File: src/rtl/mux_arb_pkg.sv
`default_nettype none
// ---- mux_arb_pkg: shared defaults and mode encoding for mux_arb_nto1 ----
// ---- rev 1.0 ----
package mux_arb_pkg;
   localparam int N_CH_DEF  = 4;
   localparam int WIDTH_DEF = 8;

   localparam logic MODE_FIXED = 1'b0;
   localparam logic MODE_RR    = 1'b1;
endpackage
`default_nettype wire

File: src/rtl/rr_arbiter.sv
`default_nettype none
// ---- rr_arbiter: combinational round-robin grant, search starts after last ----
// ---- rev 1.0 ----
module rr_arbiter #(
   parameter  int N_CH = 4,
   localparam int CH_W = $clog2(N_CH)
) (
   input  logic [N_CH-1:0] req_i,
   input  logic [CH_W-1:0] last_i,
   output logic [N_CH-1:0] grant_o,
   output logic [CH_W-1:0] idx_o
);
   localparam logic [CH_W:0] LAST_CH = (CH_W+1)'(N_CH - 1);
   localparam logic [CH_W:0] NUM_CH  = (CH_W+1)'(N_CH);

   logic [CH_W:0]     start;
   logic [2*N_CH-1:0] dbl;
   logic [N_CH-1:0]   rot;
   logic [CH_W-1:0]   off;
   logic              found;
   logic [CH_W:0]     sum;

   always_comb begin
      start = ({1'b0, last_i} >= LAST_CH) ? '0 : {1'b0, last_i} + 1'b1;
      dbl   = {req_i, req_i} >> start;
      rot   = dbl[N_CH-1:0];
      found = 1'b0;
      off   = '0;
      // Descending scan so the lowest rotated position (closest after last) wins.
      for (int i = N_CH - 1; i >= 0; i--) begin
         if (rot[i]) begin
            found = 1'b1;
            off   = CH_W'(i);
         end
      end
      sum = start + {1'b0, off};
      if (sum >= NUM_CH) begin
         sum = sum - NUM_CH;
      end
      idx_o   = found ? sum[CH_W-1:0] : '0;
      grant_o = found ? (N_CH'(1) << idx_o) : '0;
   end
endmodule
`default_nettype wire

File: src/rtl/mux_arb_nto1.sv
`default_nettype none
// ---- mux_arb_nto1: N-to-1 valid/ready mux, fixed or round-robin, registered output ----
// ---- rev 1.0 ----
module mux_arb_nto1
   import mux_arb_pkg::*;
#(
   parameter  int N_CH  = N_CH_DEF,
   parameter  int WIDTH = WIDTH_DEF,
   localparam int CH_W  = $clog2(N_CH)
) (
   input  logic                  clk,
   input  logic                  reset,
   input  logic                  mode,
   input  logic [CH_W-1:0]       sel,
   input  logic [N_CH-1:0]       in_valid,
   input  logic [N_CH*WIDTH-1:0] in_data,
   output logic [N_CH-1:0]       in_ready,
   output logic                  out_valid,
   output logic [WIDTH-1:0]      out_data,
   output logic [CH_W-1:0]       out_ch,
   input  logic                  out_ready
);
   logic [N_CH-1:0]  rr_grant;
   logic [CH_W-1:0]  rr_idx;
   logic [N_CH-1:0]  fx_grant;
   logic [N_CH-1:0]  grant;
   logic [CH_W-1:0]  grant_idx;
   logic [WIDTH-1:0] sel_data;
   logic             load_en;
   logic             xfer;

   logic             valid_q, valid_d;
   logic [WIDTH-1:0] data_q,  data_d;
   logic [CH_W-1:0]  ch_q,    ch_d;
   logic [CH_W-1:0]  last_q,  last_d;

   rr_arbiter #(.N_CH(N_CH)) u_rr (
      .req_i   (in_valid),
      .last_i  (last_q),
      .grant_o (rr_grant),
      .idx_o   (rr_idx)
   );

   // Out-of-range sel matches no channel, so it yields no grant.
   always_comb begin
      fx_grant = '0;
      for (int i = 0; i < N_CH; i++) begin
         if (CH_W'(i) == sel) begin
            fx_grant[i] = in_valid[i];
         end
      end
   end

   assign load_en   = !valid_q || out_ready;
   assign grant     = (mode == MODE_RR) ? rr_grant : fx_grant;
   assign grant_idx = (mode == MODE_RR) ? rr_idx   : sel;
   assign in_ready  = reset ? '0 : (grant & {N_CH{load_en}});
   assign xfer      = |in_ready;

   always_comb begin
      sel_data = '0;
      for (int i = 0; i < N_CH; i++) begin
         if (grant[i]) begin
            sel_data = in_data[i*WIDTH +: WIDTH];
         end
      end
   end

   always_comb begin
      valid_d = valid_q;
      data_d  = data_q;
      ch_d    = ch_q;
      last_d  = last_q;
      if (xfer) begin
         valid_d = 1'b1;
         data_d  = sel_data;
         ch_d    = grant_idx;
         last_d  = grant_idx;
      end else if (valid_q && out_ready) begin
         valid_d = 1'b0;
      end
   end

   always_ff @(posedge clk or posedge reset) begin
      if (reset) begin
         valid_q <= 1'b0;
         data_q  <= '0;
         ch_q    <= '0;
         last_q  <= CH_W'(N_CH - 1);
      end else begin
         valid_q <= valid_d;
         data_q  <= data_d;
         ch_q    <= ch_d;
         last_q  <= last_d;
      end
   end

   assign out_valid = valid_q;
   assign out_data  = data_q;
   assign out_ch    = ch_q;
endmodule
`default_nettype wire

File: config.mk
export PLATFORM = ihp-sg13g2
export DESIGN_NAME = mux_arb_nto1
export DESIGN_NICKNAME = d
export VERILOG_FILES = /design/src/rtl/mux_arb_pkg.sv /design/src/rtl/rr_arbiter.sv /design/src/rtl/mux_arb_nto1.sv
export SDC_FILE = /design/constraint.sdc
export NUM_CORES = 1
export LEC_CHECK = 0
export ABC_CLOCK_PERIOD_IN_PS = 1600
export BUFFER_PORTS_ARGS = -buffer_cell sg13g2_buf_2
export CAP_MARGIN = 20
export CORE_ASPECT_RATIO = 1.4
export CORE_UTILIZATION = 35
export CTS_CLUSTER_DIAMETER = 30
export DETAILED_ROUTE_END_ITERATION = 7
export SLEW_MARGIN = 20
export SYNTH_ARGS = -nofsm -noshare
export SYNTH_HDL_FRONTEND = slang
export SYNTH_SLANG_ARGS = --single-unit
File: constraint.sdc
create_clock -name clk -period 1.6 [get_ports clk]
set_input_delay 0.32 -clock clk [delete_from_list [all_inputs] [get_ports clk]]
set_output_delay 0.32 -clock clk [all_outputs]
set_load 0.03 [all_outputs]
[Word-level counts from Yosys, hierarchy flattened]
Cells that the tools add are included.
Widths: inputs -> output; s select.
Operators by class
  add/subtract/negate cells: 3
  $lt $le $gt $ge: 2
  equality and inequality tests: 3
  shift operators: 2
  muxes and demuxes: 25
  bitwise operators: 1
  reduce and logical (&&, ||, !) cells: 6
Operators by type and width (number)
  $mux 8: 4
  $mux 2: 7
  $mux 4: 3
  $mux 1: 10
  $shr 8x3->4: 1
  $and 4x4->4: 1
  $eq 2x2->1 const A: 2
  $reduce_or 4->1: 1
  $shl 1x2->4 const A: 1
  $add 2x1->3 const B: 1
  $add 3x2->3: 1
  $ge 3x3->1 const B: 1
  $mux 3: 1
  $eq 1x2->1 const A: 1
  $ge 2x2->1 const B: 1
  $logic_not 2->1: 1
  $reduce_bool 2->1: 1
  $sub 2x1->2 const B: 1
  $logic_and 1x1->1: 1
  $logic_not 1->1: 1
  $logic_or 1x1->1: 1
Storage, ports and cells
  register bits: 13
  input port bits: 42
  output and inout bits: 15
  logic and storage cells: 46

[Longest topological paths before layout]
Gate-level depths: netlist of run 1.
  depth in word-level cells: 18
  gate-level depth with buffers: 9
  depth with buffers taken out: 6

[Modules after synthesis]
Synthesis of run 1 repeated with hierarchy kept, for this count alone.
Second synthesis, totals
  cell total of the unflattened synthesis: 150
  area total of the unflattened synthesis: 2032.1 um2
Modules (own cells, without submodules)
  mux_arb_nto1: instances 1, cells an instance 119, area an instance 1723.6 um2, sequential area each 636.9 um2
  rr_arbiter: instances 1, cells an instance 31, area an instance 308.4 um2, sequential area each 0.0 um2

[Worst setup path after synthesis of run 1]
No wires, ideal clock.
  path type: input to output
  from: input port in_valid[1]
  to: output port in_ready[0]
  data arrival time: 1208 ps
  required time: 1280 ps
  slack: 72 ps
  stages on the path: 7
  path buffers: 2
  path through: buf_8 or2_2 a21o_1 a221oi_1 buf_2 nand2b_1 a21oi_1
On the way
  longest elaborated chain between the ends: 14
  elaborated cells on any way between the ends: 19
  those cells by class: 2 x add/sub; 1 x order compare; 2 x shift; 13 x mux; 1 x bitwise
Ends and longest elaborated chain
  from (decl): line mux_arb_nto1.sv:15  | input logic [N_CH-1:0] in_valid,
  $shr 8x3->4 (*): line rr_arbiter.sv:25  | dbl = {req_i, req_i} >> start;
  $mux 2 (4 in series): line rr_arbiter.sv:31  | if (rot[i]) begin
  $add 3x2->3: line rr_arbiter.sv:36  | sum = start + {1'b0, off};
  $ge 3x3->1 / $sub 2x1->2 (equally long branches): line rr_arbiter.sv:37, rr_arbiter.sv:38
  $mux 2: line rr_arbiter.sv:37  | if (sum >= NUM_CH) begin
  $mux 2: line rr_arbiter.sv:40  | idx_o = found ? sum[CH_W-1:0] : '0;
  $shl 1x2->4: line rr_arbiter.sv:41  | grant_o = found ? (N_CH'(1) << idx_o) : '0;
  $mux 4 (*): line rr_arbiter.sv:41
  $mux 4 (*): line mux_arb_nto1.sv:55  | assign grant = (mode == MODE_RR) ? rr_grant : fx_grant;
  $and 4x4->4 (*): line mux_arb_nto1.sv:57  | assign in_ready = reset ? '0 : (grant & {N_CH{load_en}});
  $mux 4 (*): line mux_arb_nto1.sv:57
  to (decl): line mux_arb_nto1.sv:17  | output logic [N_CH-1:0] in_ready,
Every way passes the cells marked *; elsewhere a longest branch is shown, timed or not.

[Worst setup path after layout of run 1]
  from: input port in_valid[2]
  to: output port in_ready[0]
Same word-level chain as after synthesis.

==> impl_metrics.toml, run 1 <==
[timing]
skew_ns = 0.001570
drv_fanout = 0
setup_viol = 0
drv_slew = 0
fmax_mhz = 660.8
rsz0062_at_grt = "true"
hold_viol_final = 0
tightest_slew_ns = 0.2066
period_share = 0.9458
layout_min_cycle_time_ns = 1.513
slew_headroom = 0.9176

[status]
status = "complete, no violations"

[clock_network]
numCtsBuffers = 3
cts.sinks = 13
cts-htree-levels = 1
cts_buffer_depth = 2
clkTransAtPathRegs_ns = 0.04
root_buffer = "buf_4"
cts_tree = "done"
clk-insertion-delay-late_ns = 0.17
holdBufCountCts = 0

[global_route]
grt_pass1_vias = 1388
antenna_found_initial = 0
grt_max_degree = 9
grt_pass1_wl_mm = 8.380
grt.total_usage = 0.05679
grt_remaining_overflow = 0

[placed_design]
port_buffers = 56
dpl-instance-area_mm2 = 0.002781
place_hpwl_mm = 4.618
dp_cells = 231
gp_congestion = 0.5733

[detailed_routing]
vias = 1346
avgViaCountPerCell = 5.516
drtAntennaViolNets = 0
wl_metal4_um = 31
wl_metal2_mm = 3.074
top_layer_used = "Metal4"
drc = 0
wl_metal3_mm = 2.345
wl_per_cell_um = 22.34
first_pass_iters = 4
drtIter0Drc = 56
routed_wl_mm = 5.450

[worst_hold_path]
hold-path-endpoint = "out_ch[1]$_DFFE_PP0P_"
hold_start = "out_ch[1]$_DFFE_PP0P_"
hold_path.class = "flop to flop"
holdPathStages = 1

[synth]
yosys.cell_count.top_type = "inv_1"
synth_seq_area_share = 0.2879
synth_area_leaders = "dfrbpq_1, mux2_1, o21ai_1"
synth_cells = 160
ys_warn_count = 1
synth_nets = 202
synth_top_cell_area_share = 0.2879
synth_common_cells = "inv_1, o21ai_1, dfrbpq_1"
synth_cell_types = 25
yosysTopAreaCell = "dfrbpq_1"
syn_area_mm2 = 0.002212
synth-seq-cells = 13
post_synth.cell_area_avg_um2 = 13.82
ys.flop_type = "dfrbpq_1"

[floorplan]
core_mm2 = 0.006053
initial_core_util = 0.3654
die_y_um = 129.1
die_x_um = 102.2
rows = 24
taps = 0
boundaryPins = 57
die_area_mm2 = 0.01319

[finish]
finalCoreUtilization = 0.4808
nets = 287
stdcell_count = 244
fillCellCount = 399
layout-drive-gt1-share = 0.3074
antennaDiodeCount = 0
final_cell_area_mm2 = 0.002910
regArea_um2 = 640.5
multiInputGateArea_mm2 = 0.001285
syn_to_final_growth_pct = 31.58

[pwr]
cellPowerDensity_mw_per_mm2 = 590.3
pwr-share-seq = 0.415
p_sw_mw = 0.5486
power_leakage_nw = 207.8
p_int_mw = 1.169
switching_share = 0.3193
ir_drop_uv = 4390
combPwrFrac = 0.508
clkPwrFrac = 0.077

[job]
drv_cap = 0

[critical_path]
cp-end-kind = "output port"
cp.required_ns = 1.28
crit_arrival_ns = 1.19
rr_endpoint = "out_data[7]$_DFFE_PP0P_"
timing.rr.start = "last_q[0]$_DFFE_PP1P_"
r2r_cells = 9
worst_setup_path_start_kind = "primary input"
path_class = "primary input to output port"
critPathMaxFanout = 8
ff2ff_setup_slack_ns = 0.17
[flip-flops by register name (all words and copies together), names as in the netlist]
register   count
last_q         2
out_valid      1
out_ch         2
out_data       8
[power by group through the flow]
stage	registers [mW]	clock network (mW)	logic [mW]
after floorplan	0.790	0	0.506
after global placement	0.720	0	0.829
after detailed placement	0.718	0	0.831
after CTS	0.716	0.135	0.830
after global routing	0.731	0.141	0.940
final	0.713	0.132	0.873
[worst max-delay path, cell delays in order]
cell,delay [ns]
buf_2,0.09
or2_2,0.14
a21o_1,0.12
a221oi_1,0.12
buf_2,0.13
nand2b_1,0.08
a21oi_2,0.07
buf_2,0.13
[placed cells by master (no fill, tap or decap), types with 4 or more instances in the layout]
master and instances:
nand2b_1 5, mux2_1 12, a21oi_1 5, nor2_1 6, buf_1 30, a221oi_1 10
inv_1 24, buf_4 5, mux2_2 6, nor2b_1 7, buf_2 57, nand3_1 12
a21o_1 5, dfrbpq_1 11, nand2_1 5, nand3b_1 4, o21ai_1 22
[cell type report]
type                    instances  area share
flip-flops and latches         13      0.2201
multi-input cells             113      0.4414
clock buffers                   3     0.01496
clock inverters                 1    0.001870
inverters                      23     0.04302
repair buffers                 91      0.2787
[logic make-up (layout without fill, tap and decap cells)]
family | count (synthesis) | after routing | synth area share
compound gates | 44 | 44 | 0.2141
mux | 18 | 18 | 0.1526
flops | 13 | 13 | 0.2879
buf+inv | 34 | 118 | 0.1337
simple gates | 51 | 51 | 0.2117
[how the worst max path moves through the flow]
stage	startpoint	to	slack (ns)	depth (start not counted)
final	in_valid[2]	in_ready[0]	0.09	8
after CTS	last_q[1]$_DFFE_PP1P_	in_ready[2]	0.02	8
after detailed placement	in_valid[2]	in_ready[2]	0.05	8
after global routing	in_valid[1]	in_ready[0]	-0.00008	8
after global placement	in_valid[2]	in_ready[2]	0.06	8
after floorplan	in_valid[1]	in_ready[0]	0.07	7
[stage by stage]
stage	power [mW]	hold WS, ns	setup TNS [ns]	worst slack, ns
floorplan	1.297	0.3711	0	0.07224
global placement	1.549	0.3068	0	0.05524
detailed placement	1.549	0.3080	0	0.05056
CTS	1.680	0.3235	0	0.02181
global route	1.812	0.3311	-0.00007760	-0.00007760
finish	1.718	0.3167	0	0.08679
[repair_timing]
item | in CTS | in global routing
gates resized for setup | 0 | 4
setup buffers | 0 | 9
hold endpoints to repair | 0 | 0
setup endpoints to repair | 0 | 3
[metal layers]
layer   track usage  vias up
Metal4            0        0
Metal5            0        -
Metal1            -      738
Metal2       0.1542      598
Metal3      0.08446       10
No activity file was read; power rests on OpenSTA's default activity.
==> run 2: changes to the inputs <==
--- a/config.mk
+++ b/config.mk
@@ -6,7 +6,7 @@
 export NUM_CORES = 1
 export LEC_CHECK = 0
 export ABC_CLOCK_PERIOD_IN_PS = 1600
-export BUFFER_PORTS_ARGS = -buffer_cell sg13g2_buf_2
+export BUFFER_PORTS_ARGS = -buffer_cell sg13g2_buf_1
 export CAP_MARGIN = 20
 export CORE_ASPECT_RATIO = 1.4
 export CORE_UTILIZATION = 35
==> run 2 against run 1 <==
- design area increased by 1.2%
- clock skew up 0.0043 ns
- clock power is 9.8% higher
- sequential power is 1% lower
- setup slack got worse by 0.018 ns
- sequential share of layout area decreased by 0.27 points
- total power fell by 3.4%
- die area unchanged
- first-iteration DRC count up 11%
- count of clock-buffer cells in the layout unchanged
- combinational power down 7.1%
- critical endpoint is now in_ready[2]
==> impl_metrics.toml, run 2 (synthesis results as in run 1) <==
[status]
status = "complete, no violations"

[timing]
drv_slew = 0
setup_viol = 0
skew_ns = 0.005852
period_share = 0.9571
layout_min_cycle_time_ns = 1.531
hold_ws_ns = 0.3090
slew_headroom = 0.9151
fin_setup_tns_ns = 0
hold_viol_final = 0
tightest_slew_ns = 0.2129
fmax_mhz = 653.0
drv_fanout = 0

[floorplan]
boundaryPins = 57
die_area_mm2 = 0.01319
rows = 24
die_y_um = 129.1
core_mm2 = 0.006053
die_x_um = 102.2
initial_core_util = 0.3654
taps = 0

[critical_path]
crit_top_cell = "buf_16"
worst_setup_path_start_kind = "primary input"
max_stage_delay_ns = 0.22
crit_chain = "buf_16 > buf_16 > and2_1 > o21ai_1 > nand4_1 > or2_1 > a21oi_2 > buf_8"
critPathMaxFanout = 7
cp-end-kind = "output port"
crit_arrival_ns = 1.21
path_class = "primary input to output port"
crit_path_top_delay_cell = "nand4_1"
ff2ff_setup_slack_ns = 0.19
r2r_cells = 10
cp.required_ns = 1.28

[finish]
final_cell_mix = "buf_1, inv_1, o21ai_1"
nets = 290
antennaDiodeCount = 0
layout-drive-gt1-share = 0.1093
largest_reg_flops = 8
final_common_cell = "buf_1"
syn_to_final_growth_pct = 33.22

[detailed_routing]
drtAntennaViolNets = 0
routed_wl_mm = 5.407
avgViaCountPerCell = 5.587
drtIter0Drc = 62
wl_metal2_mm = 3.000
first_pass_iters = 4
wl_metal4_um = 129
wl_per_cell_um = 21.89
vias = 1380
drc = 0
wl_metal3_mm = 2.276

[clock_network]
cts-htree-levels = 1
clk-insertion-delay-late_ns = 0.18
cts_buffer_depth = 2
cts_tree = "done"
clkTransAtPathRegs_ns = 0.05
root_buffer = "buf_4"
cts.sinks = 13
holdBufCountCts = 0
numCtsBuffers = 3

[worst_hold_path]
holdPathStages = 1
hold_path.class = "flop to flop"

[placed_design]
place_hpwl_mm = 4.657
port_buffers = 56
gp_congestion = 0.5884

[global_route]
grt_max_degree = 9
grt_remaining_overflow = 0
grt_pass1_wl_mm = 8.395
grt_pass1_vias = 1395
antenna_found_initial = 0
grt.total_usage = 0.05775

[pwr]
power_leakage_nw = 209.3
ir_drop_uv = 3840
cellPowerDensity_mw_per_mm2 = 563.3

[job]
drv_cap = 0
-- run 2: area by class of cell --
class,count,area [µm²]
fill,382,3106
multi-input combinational,113,1285
timing repair buffer,94,847.3
sequential,13,640.5
inverter,23,125.2
clock buffer,3,43.55
clock inverter,1,5.443
-- run 2: final timing paths --
path                                       start                      end
max                                  in_valid[1]              in_ready[2]
min                        out_ch[1]$_DFFE_PP0P_    out_ch[1]$_DFFE_PP0P_
max reg2reg                last_q[0]$_DFFE_PP1P_  out_data[5]$_DFFE_PP0P_
min reg2reg                out_ch[1]$_DFFE_PP0P_    out_ch[1]$_DFFE_PP0P_
max in group asynchronous                  reset  out_data[5]$_DFFE_PP0P_
min in group asynchronous                  reset    out_valid$_DFFE_PP0P_
-- run 2: through the flow --
step	power [mW]	util	std cells	cell area, µm²	worst slack (ns)
after detailed placement	1.494	0.4535	239	2745	-0.03675
after global placement	1.487	0.4535	239	2745	-0.03303
after floorplan	1.297	-	160	2212	0.07224
after global routing	1.762	0.4868	247	2947	-0.001092
final	1.660	0.4868	247	2947	0.06857
after CTS	1.641	0.4625	243	2800	-0.001808
-- run 2: worst max-delay path: cells and delay by family --
family / cells / cell delay (ns)
compound gates: 2 / 0.19
buf+inv: 3 / 0.23
simple gates: 3 / 0.46
-- run 2: what timing repair did --
item	4_1_cts	5_1_grt
pin swaps	0	3
setup buffers	0	4
hold endpoints to repair	0	0
setup endpoints to repair	2	4
resized for setup	3	15
-- run 2: per-layer routing --
layer	part of all wire	global-route usage	up-vias
Metal1	-	-	741
Metal2	0.55	0.1644	619
Metal3	0.42	0.08067	20
Metal4	0.024	0	0
Metal5	0	0	-
-- run 2: report_power, final --
part	total, mW	internal, mW	switching (mW)
logic	0.811	0.403	0.408
clock network	0.145	0.0712	0.0737
registers	0.704	0.641	0.0629
==> run 3: changes to the inputs <==
--- a/config.mk
+++ b/config.mk
@@ -6,12 +6,12 @@
 export NUM_CORES = 1
 export LEC_CHECK = 0
 export ABC_CLOCK_PERIOD_IN_PS = 1600
-export BUFFER_PORTS_ARGS = -buffer_cell sg13g2_buf_1
 export CAP_MARGIN = 20
 export CORE_ASPECT_RATIO = 1.4
 export CORE_UTILIZATION = 35
 export CTS_CLUSTER_DIAMETER = 30
 export DETAILED_ROUTE_END_ITERATION = 7
+export DONT_BUFFER_PORTS = 1
 export SLEW_MARGIN = 20
 export SYNTH_ARGS = -nofsm -noshare
 export SYNTH_HDL_FRONTEND = slang
==> run 3 against run 2 <==
- non-clock buffer count fell by 71
- clock skew barely moved
- sequential share of layout area rose by 5.7 points
- die area did not move
- flip-flop and latch count did not move
- critical path depth fell by 2
- design area fell by 21%
- worst hold slack got worse by 0.00061 ns
- register-to-register slack got worse by 0.02 ns
- largest cell class unchanged
- highest routed layer unchanged
==> impl_metrics.toml, run 3 (synthesis results as in run 1) <==
[timing]
fmax_mhz = 681.2
hold_ws_ns = 0.3084
drv_slew = 0
slew_headroom = 0.9011
setup_viol = 0
hold_viol_final = 0
period_share = 0.9175
drv_fanout = 0
layout_min_cycle_time_ns = 1.468
skew_ns = 0.005746
tightest_slew_ns = 0.2481

[placed_design]
gp_congestion = 0.6255
port_buffers = 0
dp_cells = 169
place_hpwl_mm = 4.345

[pwr]
power_leakage_nw = 241.4
ir_drop_uv = 4641
cellPowerDensity_mw_per_mm2 = 672.9

[detailed_routing]
vias = 1140
routed_wl_mm = 5.110
drtAntennaViolNets = 0
first_pass_iters = 4
avgViaCountPerCell = 6.477
drc = 0
wl_metal3_mm = 2.147
wl_per_cell_um = 29.03
drtIter0Drc = 107
wl_metal2_mm = 2.870
top_layer_used = "Metal4"
wl_metal4_um = 92

[clock_network]
cts-htree-levels = 1
clk-insertion-delay-late_ns = 0.17
cts.sinks = 13
clkTransAtPathRegs_ns = 0.05
numCtsBuffers = 3
root_buffer = "buf_4"
cts_buffer_depth = 2
cts_tree = "done"
holdBufCountCts = 0

[floorplan]
die_x_um = 102.2
taps = 0
core_mm2 = 0.006053
rows = 24
die_y_um = 129.1
initial_core_util = 0.3654
die_area_mm2 = 0.01319
boundaryPins = 57

[status]
status = "complete, no violations"

[critical_path]
critPathBufInv = 2
crit_cells = 6
crit_arrival_ns = 1.15
crit_path_top_delay_cell = "dfrbpq_2"
worst_setup_path_start_kind = "flop"
crit_chain = "buf_8 > nand2b_1 > a21o_1 > nand3_1 > buf_1 > and2_1"
path_class = "flop to output port"
cp.required_ns = 1.28
cp_top_family = "simple AND/OR/NAND/NOR gates"
max_stage_delay_ns = 0.22
r2r_cells = 10
cp-end-kind = "output port"
critPathMaxFanout = 8

[worst_hold_path]
hold_path.class = "primary input to flop"
holdPathStages = 2

[global_route]
grt_pass1_wl_mm = 7.984
grt.total_usage = 0.05574
grt_remaining_overflow = 0
antenna_found_initial = 0
grt_pass1_vias = 1158
grt_max_degree = 13

[job]
drv_cap = 0

[finish]
largest_reg_flops = 8
nets = 219
final_cell_mix = "inv_1, o21ai_1, buf_1"
stdcell_count = 176
antennaDiodeCount = 0
layout-drive-gt1-share = 0.1364
syn_to_final_growth_pct = 5.496
final_common_cell = "inv_1"
==> run 3: changes by cell type in the layout (fill, tap and decap cells not counted), sizes merged <==
| cell | change |
|---|---|
| buf | -71 |
==> run 3: final timing paths <==
check	startpoint	endpoint	slack, ns
worst max-delay path	last_q[1]$_DFFE_PP1P_	in_ready[3]	0.13
worst min-delay path	out_ready	out_valid$_DFFE_PP0P_	0.31
worst max register to register	last_q[0]$_DFFE_PP1P_	out_data[3]$_DFFE_PP0P_	0.17
worst min register to register	out_ch[1]$_DFFE_PP0P_	out_ch[1]$_DFFE_PP0P_	0.42
max in group asynchronous	reset	out_data[6]$_DFFE_PP0P_	0.88
min in group asynchronous	reset	out_valid$_DFFE_PP0P_	0.41
==> run 3: metrics by stage <==
stage / worst slack (ns) / util / power [mW] / area [µm²] / TNS (ns)
after floorplan: 0.07224 / - / 1.297 / 2212 / 0
final: 0.1320 / 0.3855 / 1.570 / 2333 / 0
after global routing: -0.00007760 / 0.3855 / 1.672 / 2333 / -0.00007760
after detailed placement: 0.1283 / 0.3696 / 1.417 / 2237 / 0
after global placement: 0.1327 / 0.3696 / 1.413 / 2237 / 0
after CTS: 0.04731 / 0.3792 / 1.564 / 2295 / 0
==> run 3: final cells by class <==
cell class / instances / area [µm²]
clock buffers: 3 / 43.55
clock inverters: 1 / 5.443
fillers: 405 / 3720
inverters: 23 / 125.2
multi-input cells: 113 / 1297
flip-flops and latches: 13 / 640.5
repair buffers: 23 / 221.4
==> run 3: what timing repair did <==
item	CTS	global route
resized for setup	0	6
setup buffers	1	2
endpoints found under the setup margin	1	8
pin swaps	0	1
==> run 3: worst register-to-register path, delay by kind of cell (launching register included) <==
family / cells / stage delay (ns)
AND/OR/NAND/NOR: 1 / 0.05
multiplexers: 2 / 0.29
flip-flops: 1 / 0.22
buffers and inverters: 4 / 0.46
AO/OA/AOI/OAI: 3 / 0.28
==> run 3: layer usage <==
metal | global-route usage | vias to the layer above
Metal4 | 0 | 0
Metal2 | 0.1558 | 517
Metal1 | - | 598
Metal5 | 0 | -
Metal3 | 0.07986 | 25
==> run 3: power breakdown <==
group | internal, mW | total, mW | switching (mW)
combinational | 0.343 | 0.602 | 0.259
sequential | 0.643 | 0.831 | 0.188
clock | 0.0710 | 0.137 | 0.0658
total | 1.06 | 1.57 | 0.513
